## src/rtl/tdm_demux4.sv

```systemverilog
// 1-to-4 time-division demultiplexer: steers each beat of a 4-beat frame into a registered channel output.
// Optional framing-error counter enabled by defining TDM_DEMUX_ERRCNT_EN.
module tdm_demux4 #(
   parameter int WIDTH = 1
) (
   input  logic             clk,
   input  logic             reset_n,
   input  logic [WIDTH-1:0] in_data,
   input  logic             in_valid,
   input  logic             in_sync,
   output logic [WIDTH-1:0] output1,
   output logic [WIDTH-1:0] output2,
   output logic [WIDTH-1:0] output3,
   output logic [WIDTH-1:0] output4,
   output logic [3:0]       out_valid,
   output logic             select1,
   output logic             select2,
   output logic             frame_done,
   output logic             locked,
   output logic             sync_err,
   output logic [7:0]       err_count
);

   typedef enum logic {
      HUNT   = 1'b0,
      LOCKED = 1'b1
   } state_t;

   state_t     state;
   state_t     state_nxt;
   logic [1:0] slot;
   logic [1:0] slot_nxt;

   logic [3:0] vld_p0;
   logic [1:0] sel_p0;
   logic       done_p0;
   logic       err_p0;

   // stage 0: decode the incoming beat against the framing state
   always_comb begin
      state_nxt = state;
      slot_nxt  = slot;
      vld_p0    = 4'b0000;
      sel_p0    = {select1, select2};
      done_p0   = 1'b0;
      err_p0    = 1'b0;
      if (in_valid) begin
         case (state)
            HUNT: begin
               if (in_sync) begin
                  vld_p0    = 4'b0001;
                  sel_p0    = 2'd0;
                  slot_nxt  = 2'd1;
                  state_nxt = LOCKED;
               end
            end
            LOCKED: begin
               if (in_sync) begin
                  // a sync always realigns to slot 0; early ones are flagged
                  vld_p0   = 4'b0001;
                  sel_p0   = 2'd0;
                  slot_nxt = 2'd1;
                  err_p0   = (slot != 2'd0);
               end else if (slot == 2'd0) begin
                  err_p0    = 1'b1;
                  slot_nxt  = 2'd0;
                  state_nxt = HUNT;
               end else begin
                  vld_p0   = 4'b0001 << slot;
                  sel_p0   = slot;
                  slot_nxt = slot + 2'd1;
                  done_p0  = (slot == 2'd3);
               end
            end
            default: begin
               state_nxt = HUNT;
               slot_nxt  = 2'd0;
            end
         endcase
      end
   end

   always_ff @(posedge clk or negedge reset_n) begin
      if (!reset_n) begin
         state <= HUNT;
         slot  <= 2'd0;
      end else begin
         state <= state_nxt;
         slot  <= slot_nxt;
      end
   end

   // stage 1: registered channel data and strobes
   always_ff @(posedge clk or negedge reset_n) begin
      if (!reset_n) begin
         output1    <= '0;
         output2    <= '0;
         output3    <= '0;
         output4    <= '0;
         out_valid  <= 4'b0000;
         select1    <= 1'b0;
         select2    <= 1'b0;
         frame_done <= 1'b0;
         sync_err   <= 1'b0;
      end else begin
         if (vld_p0[0]) output1 <= in_data;
         if (vld_p0[1]) output2 <= in_data;
         if (vld_p0[2]) output3 <= in_data;
         if (vld_p0[3]) output4 <= in_data;
         out_valid  <= vld_p0;
         select1    <= sel_p0[1];
         select2    <= sel_p0[0];
         frame_done <= done_p0;
         sync_err   <= err_p0;
      end
   end

   assign locked = (state == LOCKED);

`ifdef TDM_DEMUX_ERRCNT_EN
   function automatic logic [7:0] sat_inc8(input logic [7:0] v);
      return (v == 8'hFF) ? v : v + 8'd1;
   endfunction

   logic [7:0] err_cnt_q;

   always_ff @(posedge clk or negedge reset_n) begin
      if (!reset_n) begin
         err_cnt_q <= 8'd0;
      end else if (err_p0) begin
         err_cnt_q <= sat_inc8(err_cnt_q);
      end
   end

   assign err_count = err_cnt_q;
`else
   assign err_count = 8'd0;
`endif

endmodule

```

## config.mk

```make
export PLATFORM = ihp-sg13g2
export DESIGN_NAME = tdm_demux4
export DESIGN_NICKNAME = d
export VERILOG_FILES = /design/src/rtl/tdm_demux4.sv
export SDC_FILE = /design/constraint.sdc
export NUM_CORES = 1
export LEC_CHECK = 0
export ABC_CLOCK_PERIOD_IN_PS = 1000
export BUFFER_PORTS_ARGS = -buffer_cell sg13g2_buf_2
export CAP_MARGIN = 40
export CELL_PAD_IN_SITES_DETAIL_PLACEMENT = 0
export CELL_PAD_IN_SITES_GLOBAL_PLACEMENT = 1
export CORE_AREA = 18 18 81 84
export DETAILED_ROUTE_END_ITERATION = 7
export DIE_AREA = 0 0 99 102
export GPL_ROUTABILITY_DRIVEN = 0
export PLACE_DENSITY_LB_ADDON = 0.1
export SLEW_MARGIN = 20
export SYNTH_ARGS = -nofsm -noshare
export SYNTH_HDL_FRONTEND = slang
export SYNTH_SLANG_ARGS = --single-unit
```

## constraint.sdc

```tcl
create_clock -name clk -period 1 [get_ports clk]
set_input_delay 0.05 -clock clk [delete_from_list [all_inputs] [get_ports clk]]
set_output_delay 0.05 -clock clk [all_outputs]
set_load 0.01 [all_outputs]
```

# Yosys cells after proc, flatten, opt, wreduce, memory -nomap -nowiden
# Index checks and enable logic that the tools add are counted.
[word_totals]
output_inout_bits = 21
reg_bits = 15
inputBits = 5
[op_classes]
n_eq_ne = 3
muxes = 25
shift = 1
n_addsub = 1
bitwise_logic = 1
n_reduce_logical = 4
[ops]
columns = ["operator", "count"]
rows = [
  ["1-bit 2-to-1 mux", 12],
  ["2-bit 2-to-1 mux", 6],
  ["4-bit 2-to-1 mux", 3],
  ["2-bit one-hot mux with 2 select lines", 2],
  ["4-bit one-hot mux with 2 select lines", 1],
  ["1-bit by 2-bit << shifter with 4-bit output (first input constant)", 1],
  ["3-bit inequality test (second input constant)", 1],
  ["3-bit AND reduction", 1],
  ["2-bit by 1-bit adder with 2-bit output (second input constant)", 1],
  ["2-bit == test (second input constant)", 1],
  ["2-bit logical NOT", 1],
  ["2-bit inequality test (second input constant)", 1],
  ["1-bit one-hot mux with 2 select lines", 1],
  ["2-bit AND reduction", 1],
  ["2-bit nonzero test", 1],
  ["1-bit NOT", 1],
]

# Longest topological paths before layout
# Gate-level depths: netlist (run 1).
[logic_depth]
word_depth = 5
mapped_depth = 3
ltp_nobuf = 3

# Worst setup path after synthesis (run 1)
# No wires, ideal clock.
[synth_timing]
path_kind = "register to register"
start = "reg slot[1]"
end = "reg output4"
path_slack_ps = 210
arrival_ps = 668
path_stages_with_launch = 4
n_path_buf = 0
period_less_slack_ps = 790
setup_ps = 122
required_time_ps = 878
path_cell_list = "dfrbpq_1 > nor2b_2 > and4_1 > mux2_1"
[synth_via]
elab_chain_cells = 5
word_cells_on_any_way = 6
cone_classes = "shift: 1; mux: 4; reduce/logical: 1"
[synth_rtl]
columns = ["element", "line", "source"]
rows = [
  ["start, declared", "31", "logic [1:0] slot;"],
  ["start signal, assigned", "89", "slot <= slot_nxt;"],
  ["1-bit by 2-bit << shifter with 4-bit output / 2-bit logical NOT (equally long branches)", "69, 64", ""],
  ["4-bit 2-to-1 mux *", "64", "end else if (slot == 2'd0) begin"],
  ["4-bit 2-to-1 mux *", "58", "if (in_sync) begin"],
  ["4-bit one-hot mux with 2 select lines *", "48", "case (state)"],
  ["4-bit 2-to-1 mux *", "47", "if (in_valid) begin"],
  ["end signal, assigned", "109", "if (vld_p0[3]) output4 <= in_data;"],
  ["end, declared", "14", "output logic [WIDTH-1:0] output4,"],
]
# Mark *: on every way between the ends. The rest lies on a longest branch, timed or not.
# A chain may end at the register's enable or synchronous reset.

# Worst setup path after layout (run 1)
# Same ends and word-level chain as after synthesis.

==> impl_metrics.py, run 1 <==
metrics = {
    "status": {
        "status": "complete, no violations",
    },
    "finish": {
        "insertedDiodeCount": 0,
        "register_area_um2": 686,
        "drive_above_1_share_pct": 31.2,
        "multiInputGateArea_um2": 337,
        "area_growth_pct": 16.4,
        "n_fill_cell": 270,
        "nets": 84,
    },
    "power_and_ir_drop": {
        "switchingPower_mw": 0.347,
        "max-vdd-ir-drop_uv": 3260,
        "combPwrFrac_pct": 22.4,
        "pwr-share-clk_pct": 10.8,
        "switching_share_pct": 22.2,
        "leakage_nw": 174,
        "power_density_nw_per_um2": 1200,
        "seqPwrFrac_pct": 66.8,
        "p_int_mw": 1.22,
    },
    "cts": {
        "post_cts_resized": 0,
        "cts_root_buf": "buf_2",
        "cts.clk_slew.worst_paths_ps": 80,
        "cts.sinks": 14,
        "tritoncts": "done",
        "htree_levels": 1,
        "cts_setup_buffers": 0,
        "ctsHoldBuffers": 0,
        "numCtsBuffers": 3,
        "clk_latency_ps": 170,
        "cts_buffer_depth": 2,
    },
    "synth": {
        "postSynthAreaPerCell_um2": 19.6,
        "synth_area_leaders": "dfrbpq_1 61%, mux2_1 6.5%, buf_1 5.8%",
        "ys_seq_area_share_pct": 61.4,
        "synth_seq_cells": 14,
        "yosys.cell_types.count": 20,
        "dominantRegCellSynth": "dfrbpq_1",
        "synthCells": 57,
        "syn-cell-area_um2": 1120,
        "synth.largest_area_cell": "dfrbpq_1",
        "synthDominantCellAreaShare_pct": 61.4,
        "yosysWarnings": 1,
    },
    "route": {
        "wl_per_cell_um": 25.1,
        "postRouteWirelength_mm": 1.93,
        "vias_per_cell": 5.23,
        "antenna_left": 0,
        "route.vias.total": 403,
        "drt_first_pass_iters": 2,
        "drt_iter0_drc": 20,
        "detail_route.drc_violations": 0,
    },
    "place": {
        "dp_slack_ps": 134,
        "port_buffers": 17,
        "dpl.hpwl_mm": 1.57,
    },
    "timing": {
        "slew_headroom_pct": 94.4,
        "setup_viol": 0,
        "tightest_slew_ps": 141,
        "rsz0062_at_grt": "false",
        "hold_viol": 0,
        "fin_skew_ps": 1.03,
        "fmax_mhz": 1140,
        "tns_ps": 0,
        "final_max_slew_viol_count": 0,
        "finalCritPeriodShare_pct": 88.0,
        "holdWs_ps": 76.3,
        "drv_fanout": 0,
        "final.setup.worst_slack_ps": 120,
        "final.min_clock_period_ps": 880,
    },
    "floorplan": {
        "taps": 0,
        "start_util_pct": 27.9,
        "fp-row-count": 17,
        "dieArea_um2": 10100,
        "die_w_um": 99,
        "io_pins": 26,
        "core_area_um2": 4010,
        "die_h_um": 102,
    },
    "worst_setup_path": {
        "required_ps": 1070,
        "critPathMaxFanout": 7,
        "reg2reg_slack_ps": 120,
        "start_kind": "flip-flop",
        "r2r_end": "output4",
        "r2r_start": "slot[1]",
        "r2r_cells": 3,
        "critical_path_class": "reg -> reg",
        "arrival_ps": 950,
        "critPathLaunch": "slot[1]",
        "end_kind": "flip-flop",
    },
    "global_routing": {
        "grt_pass1_wl_mm": 3.01,
        "gr-usage-all-layers_pct": 2.93,
        "grt_antenna_before_repair": 0,
        "first_global_vias": 479,
        "grt_max_degree": 9,
        "grt_overflow": 0,
    },
    "hold_path": {
        "hold_depth": 2,
        "hp-start": "in_sync",
        "hold_class": "in -> reg",
        "hold_end": "out_valid[2]",
    },
    "run": {
        "drv_cap": 0,
    },
}
## logic make-up (layout without fill, tap and decap cells)
family	Yosys count	count (layout)	synth area share, %
multiplexers	4	4	6.49
AND/OR/NAND/NOR	16	16	14.6
buffers and inverters	13	26	7.79
other	1	8	0.649
AO/OA/AOI/OAI	8	8	7.79
flip-flops	14	14	61.4
XOR/XNOR	1	1	1.30
## routing by layer
metal	share of wire [%]	routed length (um)	global-route usage (%)	up-vias
Metal4	0	0	0	0
Metal3	46	891	4.98	0
Metal1	-	-	-	227
Metal5	0	0	0	-
Metal2	54	1040	6.91	176
## flip-flops by register name, summed over array words and instances (netlist names)
signal / count
output2: 1
select1: 1
sync_err: 1
output4: 1
locked: 1
output3: 1
slot: 2
output1: 1
out_valid: 3
select2: 1
frame_done: 1
## layout make-up
class                           count  share of cell area, %
Sequential cell                    14                   52.7
Multi-Input combinational cell     29                   25.9
Timing Repair Buffer               19                   13.1
Tie cell                            8                   4.46
Clock buffer                        3                   2.09
Inverter                            4                   1.67
## how the worst max path moves through the flow
stage / end / cells after the start
2_1_floorplan: output4 / 3
3_3_place_gp: output4 / 3
3_5_place_dp: output4 / 3
4_1_cts: output4 / 3
5_1_grt: output4 / 3
6_report: output4 / 3
## Yosys cell counts, types with 2 or more instances
cell type,instances
a21o_1,3
a22oi_1,2
buf_1,9
dfrbpq_1,14
inv_1,4
mux2_1,4
nand2_1,4
nor2_1,4
o21ai_1,2
## critical path, stage by stage, from the launching register on
cell and delay, ps:
dfrbpq_1 270, nor2b_2 150, and4_1 190, mux2_1 160
## per-stage QoR
step / std cells / area (um2) / utilization [%] / total power [mW]
6_report: 77 / 1300 / 32.4 / 1.56
5_1_grt: 77 / 1300 / 32.4 / 1.66
4_1_cts: 77 / 1300 / 32.4 / 1.59
3_5_place_dp: 74 / 1270 / 31.8 / 1.42
3_3_place_gp: 74 / 1270 / 31.8 / 1.44
2_1_floorplan: 64 / 1170 / - / 1.26
## cell usage in the layout, fill, tap and decap left out, types with 2 or more instances in the layout
cell type and n:
o21ai_1 2, tielo 8, nor2_1 4, buf_2 21
a22oi_1 2, a21o_1 3, dfrbpq_1 14, nand2_1 4
inv_1 4, mux2_1 4
## power groups by stage
stage	sequential (mW)	clock (mW)	combinational [mW]
final	1.04	0.168	0.351
after global routing	1.06	0.203	0.399
after CTS	1.05	0.181	0.361
after detailed placement	1.06	0	0.359
after global placement	1.07	0	0.370
after floorplan	1.08	0	0.183
Power figures use the tool's default switching activity.
==> inputs of run 2 (changes only) <==
Settings changed: CORE_AREA 18 18 81 84 to 18 18 86 89, DIE_AREA 0 0 99 102 to 0 0 104 107.
==> impl_metrics.py, run 2 (same netlist as run 1, synthesis figures left out) <==
metrics = {
    "floorplan": {
        "core_area_um2": 4600,
        "die_h_um": 107,
        "die_w_um": 104,
        "dieArea_um2": 11100,
        "io_pins": 26,
        "taps": 0,
        "start_util_pct": 24.3,
        "fp-row-count": 18,
    },
    "cts": {
        "tritoncts": "done",
        "htree_levels": 1,
        "post_cts_resized": 0,
        "cts_buffer_depth": 2,
        "cts_setup_buffers": 0,
        "clk_latency_ps": 170,
        "ctsHoldBuffers": 0,
        "numCtsBuffers": 3,
        "cts.sinks": 14,
        "cts_root_buf": "buf_2",
        "cts.clk_slew.worst_paths_ps": 80,
    },
    "route": {
        "wl_per_cell_um": 25.7,
        "route.metal3.wl_mm": 1.07,
        "detail_route.drc_violations": 0,
        "drt_iter0_drc": 13,
        "antenna_left": 0,
        "wl_metal2_um": 936,
        "route.metal4.wl_um": 0,
        "route.vias.total": 420,
        "vias_per_cell": 5.38,
        "postRouteWirelength_mm": 2.00,
        "drt_first_pass_iters": 2,
    },
    "worst_setup_path": {
        "crit_chain": "nor2b_2 -> and4_1 -> mux2_1",
        "critical_path_class": "reg -> reg",
        "critPathBufInv": 0,
        "critPathMaxFanout": 7,
        "start_kind": "flip-flop",
        "required_ps": 1070,
        "arrival_ps": 920,
        "slowest_stage": "dfrbpq_1",
        "crit_path_max_incr_delay_ps": 270,
        "path_delay_family": "simple AND/OR/NAND/NOR gates",
        "end_kind": "flip-flop",
    },
    "power_and_ir_drop": {
        "power_density_nw_per_um2": 1200,
        "p_int_mw": 1.22,
        "power.total_mw": 1.57,
        "switchingPower_mw": 0.350,
        "switching_share_pct": 22.3,
        "leakage_nw": 207,
        "pwr-share-clk_pct": 10.7,
        "seqPwrFrac_pct": 65.8,
        "max-vdd-ir-drop_uv": 3560,
        "combPwrFrac_pct": 23.5,
    },
    "global_routing": {
        "grt_antenna_before_repair": 0,
        "grt_overflow": 0,
        "grt_max_degree": 9,
        "first_global_vias": 479,
        "grt_pass1_wl_mm": 3.02,
        "gr-usage-all-layers_pct": 2.69,
    },
    "place": {
        "port_buffers": 17,
        "placedCellCount": 75,
        "dpl.hpwl_mm": 1.67,
        "place_area_um2": 1280,
    },
    "finish": {
        "register_area_um2": 686,
        "fin_cells": 78,
        "top_register": "out_valid",
        "design_area_um2": 1310,
        "insertedDiodeCount": 0,
        "n_fill_cell": 331,
        "multiInputGateArea_um2": 337,
        "area_growth_pct": 17.0,
        "layout_common_cells": "21 x buf_2, 14 x dfrbpq_1, 8 x tielo",
        "largest_reg_flops": 3,
        "reg_top3": "out_valid x3, slot x2",
        "nets": 85,
        "drive_above_1_share_pct": 30.8,
        "final_common_cell": "buf_2",
    },
    "timing": {
        "final.min_clock_period_ps": 857,
        "tightest_slew_ps": 153,
        "holdWs_ps": 77.7,
        "tns_ps": 0,
        "fin_skew_ps": 0.325,
        "final_max_slew_viol_count": 0,
        "finalCritPeriodShare_pct": 85.7,
        "slew_headroom_pct": 93.9,
        "fmax_mhz": 1170,
        "hold_viol": 0,
        "rsz0062_at_grt": "false",
        "setup_viol": 0,
        "drv_fanout": 0,
    },
    "status": {
        "status": "complete, no violations",
    },
    "hold_path": {
        "hold_class": "in -> reg",
    },
    "run": {
        "drv_cap": 0,
    },
}
## run 2: cell types whose count changed in the layout (fill, tap and decap cells not counted), sizes merged
cell / delta
buf: +1
## run 2: per-stage QoR
stage          util, %  setup WS [ps]
2_1_floorplan        -            210
4_1_cts           28.4            131
6_report          28.4            143
3_5_place_dp      27.8            151
5_1_grt           28.4           90.7
3_3_place_gp      27.8            177
## run 2: path summary, 6_finish.rpt
check	from	end	slack, ps	depth (start not counted)
max in group asynchronous	reset_n	out_valid[2]	690	2
min in group asynchronous	reset_n	select2	120	1
worst max register to register	slot[1]	output4	140	3
worst min-delay path	in_sync	out_valid[2]	80	2
worst min register to register	select1	select1	320	2
worst max-delay path	slot[1]	output4	140	3
## run 2: layout make-up
class / count / area share (%)
Tie cell: 8 / 4.44
Inverter: 4 / 1.66
Multi-Input combinational cell: 29 / 25.8
Timing Repair Buffer: 20 / 13.6
Sequential cell: 14 / 52.4
Clock buffer: 3 / 2.08
## run 2: power groups by stage
stage | registers (mW) | clock network [mW] | logic [mW]
after CTS | 1.04 | 0.180 | 0.377
after detailed placement | 1.05 | 0 | 0.374
after global routing | 1.05 | 0.199 | 0.410
final | 1.03 | 0.168 | 0.369
after floorplan | 1.08 | 0 | 0.183
after global placement | 1.05 | 0 | 0.382
## run 2: routing by layer
metal	part of all wire (%)	track usage, %
Metal5	0	0
Metal4	0	0
Metal3	53	4.87
Metal2	47	6.04
==> inputs of run 3 (changes only) <==
--- a/config.mk
+++ b/config.mk
@@ -6,5 +6,5 @@
 export NUM_CORES = 1
 export LEC_CHECK = 0
-export ABC_CLOCK_PERIOD_IN_PS = 1000
+export ABC_CLOCK_PERIOD_IN_PS = 800
 export BUFFER_PORTS_ARGS = -buffer_cell sg13g2_buf_2
 export CAP_MARGIN = 40
==> constraint.sdc (replaced) <==
create_clock -name clk -period 0.8 [get_ports clk]
set_input_delay 0.16 -clock clk [delete_from_list [all_inputs] [get_ports clk]]
set_output_delay 0.16 -clock clk [all_outputs]
set_load 0.01 [all_outputs]
==> impl_metrics.py, run 3 (same netlist as run 1, synthesis figures left out) <==
metrics = {
    "timing": {
        "tns_ps": 0,
        "final.setup.worst_slack_ps": 2.68,
        "rsz0062_at_grt": "true",
        "final.min_clock_period_ps": 797,
        "slew_headroom_pct": 94.4,
        "fmax_mhz": 1250,
        "tightest_slew_ps": 141,
        "finalCritPeriodShare_pct": 99.7,
        "drv_fanout": 0,
        "hold_viol": 0,
        "final_max_slew_viol_count": 0,
        "setup_viol": 0,
        "fin_skew_ps": 13.0,
    },
    "finish": {
        "reg_top3": "out_valid x3, slot x2",
        "layout_common_cells": "21 x buf_2, 12 x dfrbpq_1, 12 x buf_1, 8 x tielo",
        "area_growth_pct": 25.2,
        "n_fill_cell": 332,
        "fin_cells": 89,
        "nets": 96,
        "final_util_pct": 30.4,
        "top_register": "out_valid",
        "drive_above_1_share_pct": 30.3,
        "largest_reg_flops": 3,
        "final_common_cell": "buf_2",
        "insertedDiodeCount": 0,
    },
    "cts": {
        "numCtsBuffers": 3,
        "tritoncts": "done",
        "ctsHoldBuffers": 0,
        "cts.clk_slew.worst_paths_ps": 90,
        "htree_levels": 1,
        "clk_latency_ps": 180,
        "cts_root_buf": "buf_2",
        "cts.sinks": 14,
        "cts_buffer_depth": 2,
    },
    "route": {
        "route.metal4.wl_um": 2,
        "wl_per_cell_um": 24.4,
        "route.metal3.wl_mm": 1.11,
        "antenna_left": 0,
        "postRouteWirelength_mm": 2.18,
        "vias_per_cell": 5.11,
        "wl_metal2_mm": 1.06,
        "drt_first_pass_iters": 4,
        "route.vias.total": 455,
        "drt_iter0_drc": 29,
        "detail_route.drc_violations": 0,
    },
    "floorplan": {
        "fp-row-count": 18,
        "io_pins": 26,
        "taps": 0,
        "die_h_um": 107,
        "start_util_pct": 24.3,
        "die_w_um": 104,
        "core_area_um2": 4600,
        "dieArea_um2": 11100,
    },
    "worst_setup_path": {
        "path_delay_family": "flip-flops",
        "crit_chain": "buf_1 -> nor3_2 -> mux2_1",
        "start_kind": "flip-flop",
        "critical_path_class": "reg -> reg",
        "slowest_stage": "dfrbpq_1",
        "arrival_ps": 860,
        "crit_path_max_incr_delay_ps": 210,
        "required_ps": 860,
        "critPathMaxFanout": 5,
        "critPathBufInv": 1,
        "end_kind": "flip-flop",
    },
    "power_and_ir_drop": {
        "power_density_nw_per_um2": 1440,
        "switching_share_pct": 22.8,
        "seqPwrFrac_pct": 63.6,
        "p_int_mw": 1.56,
        "pwr-share-clk_pct": 10.7,
        "power.total_mw": 2.02,
        "combPwrFrac_pct": 25.7,
        "leakage_nw": 202,
        "max-vdd-ir-drop_uv": 5000,
        "switchingPower_mw": 0.460,
    },
    "global_routing": {
        "grt_antenna_before_repair": 0,
        "gr-usage-all-layers_pct": 2.92,
        "first_global_vias": 495,
        "grt_max_degree": 9,
        "grt_overflow": 0,
        "grt_pass1_wl_mm": 3.33,
    },
    "hold_path": {
        "hold_class": "in -> reg",
    },
    "place": {
        "port_buffers": 17,
        "placedCellCount": 84,
        "dp_slack_ps": -13.1,
        "dpl.hpwl_mm": 1.75,
    },
    "run": {
        "drv_cap": 0,
    },
    "status": {
        "status": "complete, no violations",
    },
}
[run 3: cell type report]
class	count	area, um2	area share (%)
inverter	4	21.8	1.56
timing repair buffer	31	265	18.9
tie	8	58.1	4.15
multi-input combinational	29	337	24.1
sequential	14	689	49.3
clock buffer	3	27.2	1.95
[run 3: final timing paths]
| kind | from | end | slack, ps | depth (start not counted) |
|---|---|---|---|---|
| worst min register to register | select1 | select1 | 320 | 2 |
| worst max register to register | slot[1] | output2 | 3 | 3 |
| worst min-delay path | in_sync | out_valid[2] | 180 | 2 |
| min in group asynchronous | reset_n | select2 | 220 | 1 |
| max in group asynchronous | reset_n | output1 | 390 | 2 |
| worst max-delay path | slot[1] | output2 | 3 | 3 |
[run 3: what timing repair did]
action / 4_1_cts / 5_1_grt
pin swaps: 2 / 3
setup buffers: 1 / 2
setup endpoints to repair: 2 / 6
gates resized for setup: 3 / 0
[run 3: power by group through the flow]
stage,combinational (mW),sequential [mW],clock (mW)
after floorplan,0.229,1.35,0
after global placement,0.518,1.31,0
after detailed placement,0.509,1.31,0
after CTS,0.520,1.29,0.224
after global routing,0.578,1.30,0.250
final,0.518,1.28,0.215
[run 3: metal layers]
layer / vias up / track usage, % / share of wire, %
Metal2: 204 / 6.82 / 49
Metal1: 249 / - / -
Metal3: 2 / 5.10 / 51
Metal4: 0 / 0 / 0.092
Metal5: - / 0 / 0
[run 3: stage by stage]
stage	instance area, um2	hold WS, ps
after floorplan	1170	225
after global placement	1350	301
after detailed placement	1350	301
after CTS	1390	181
after global routing	1400	181
final	1400	183
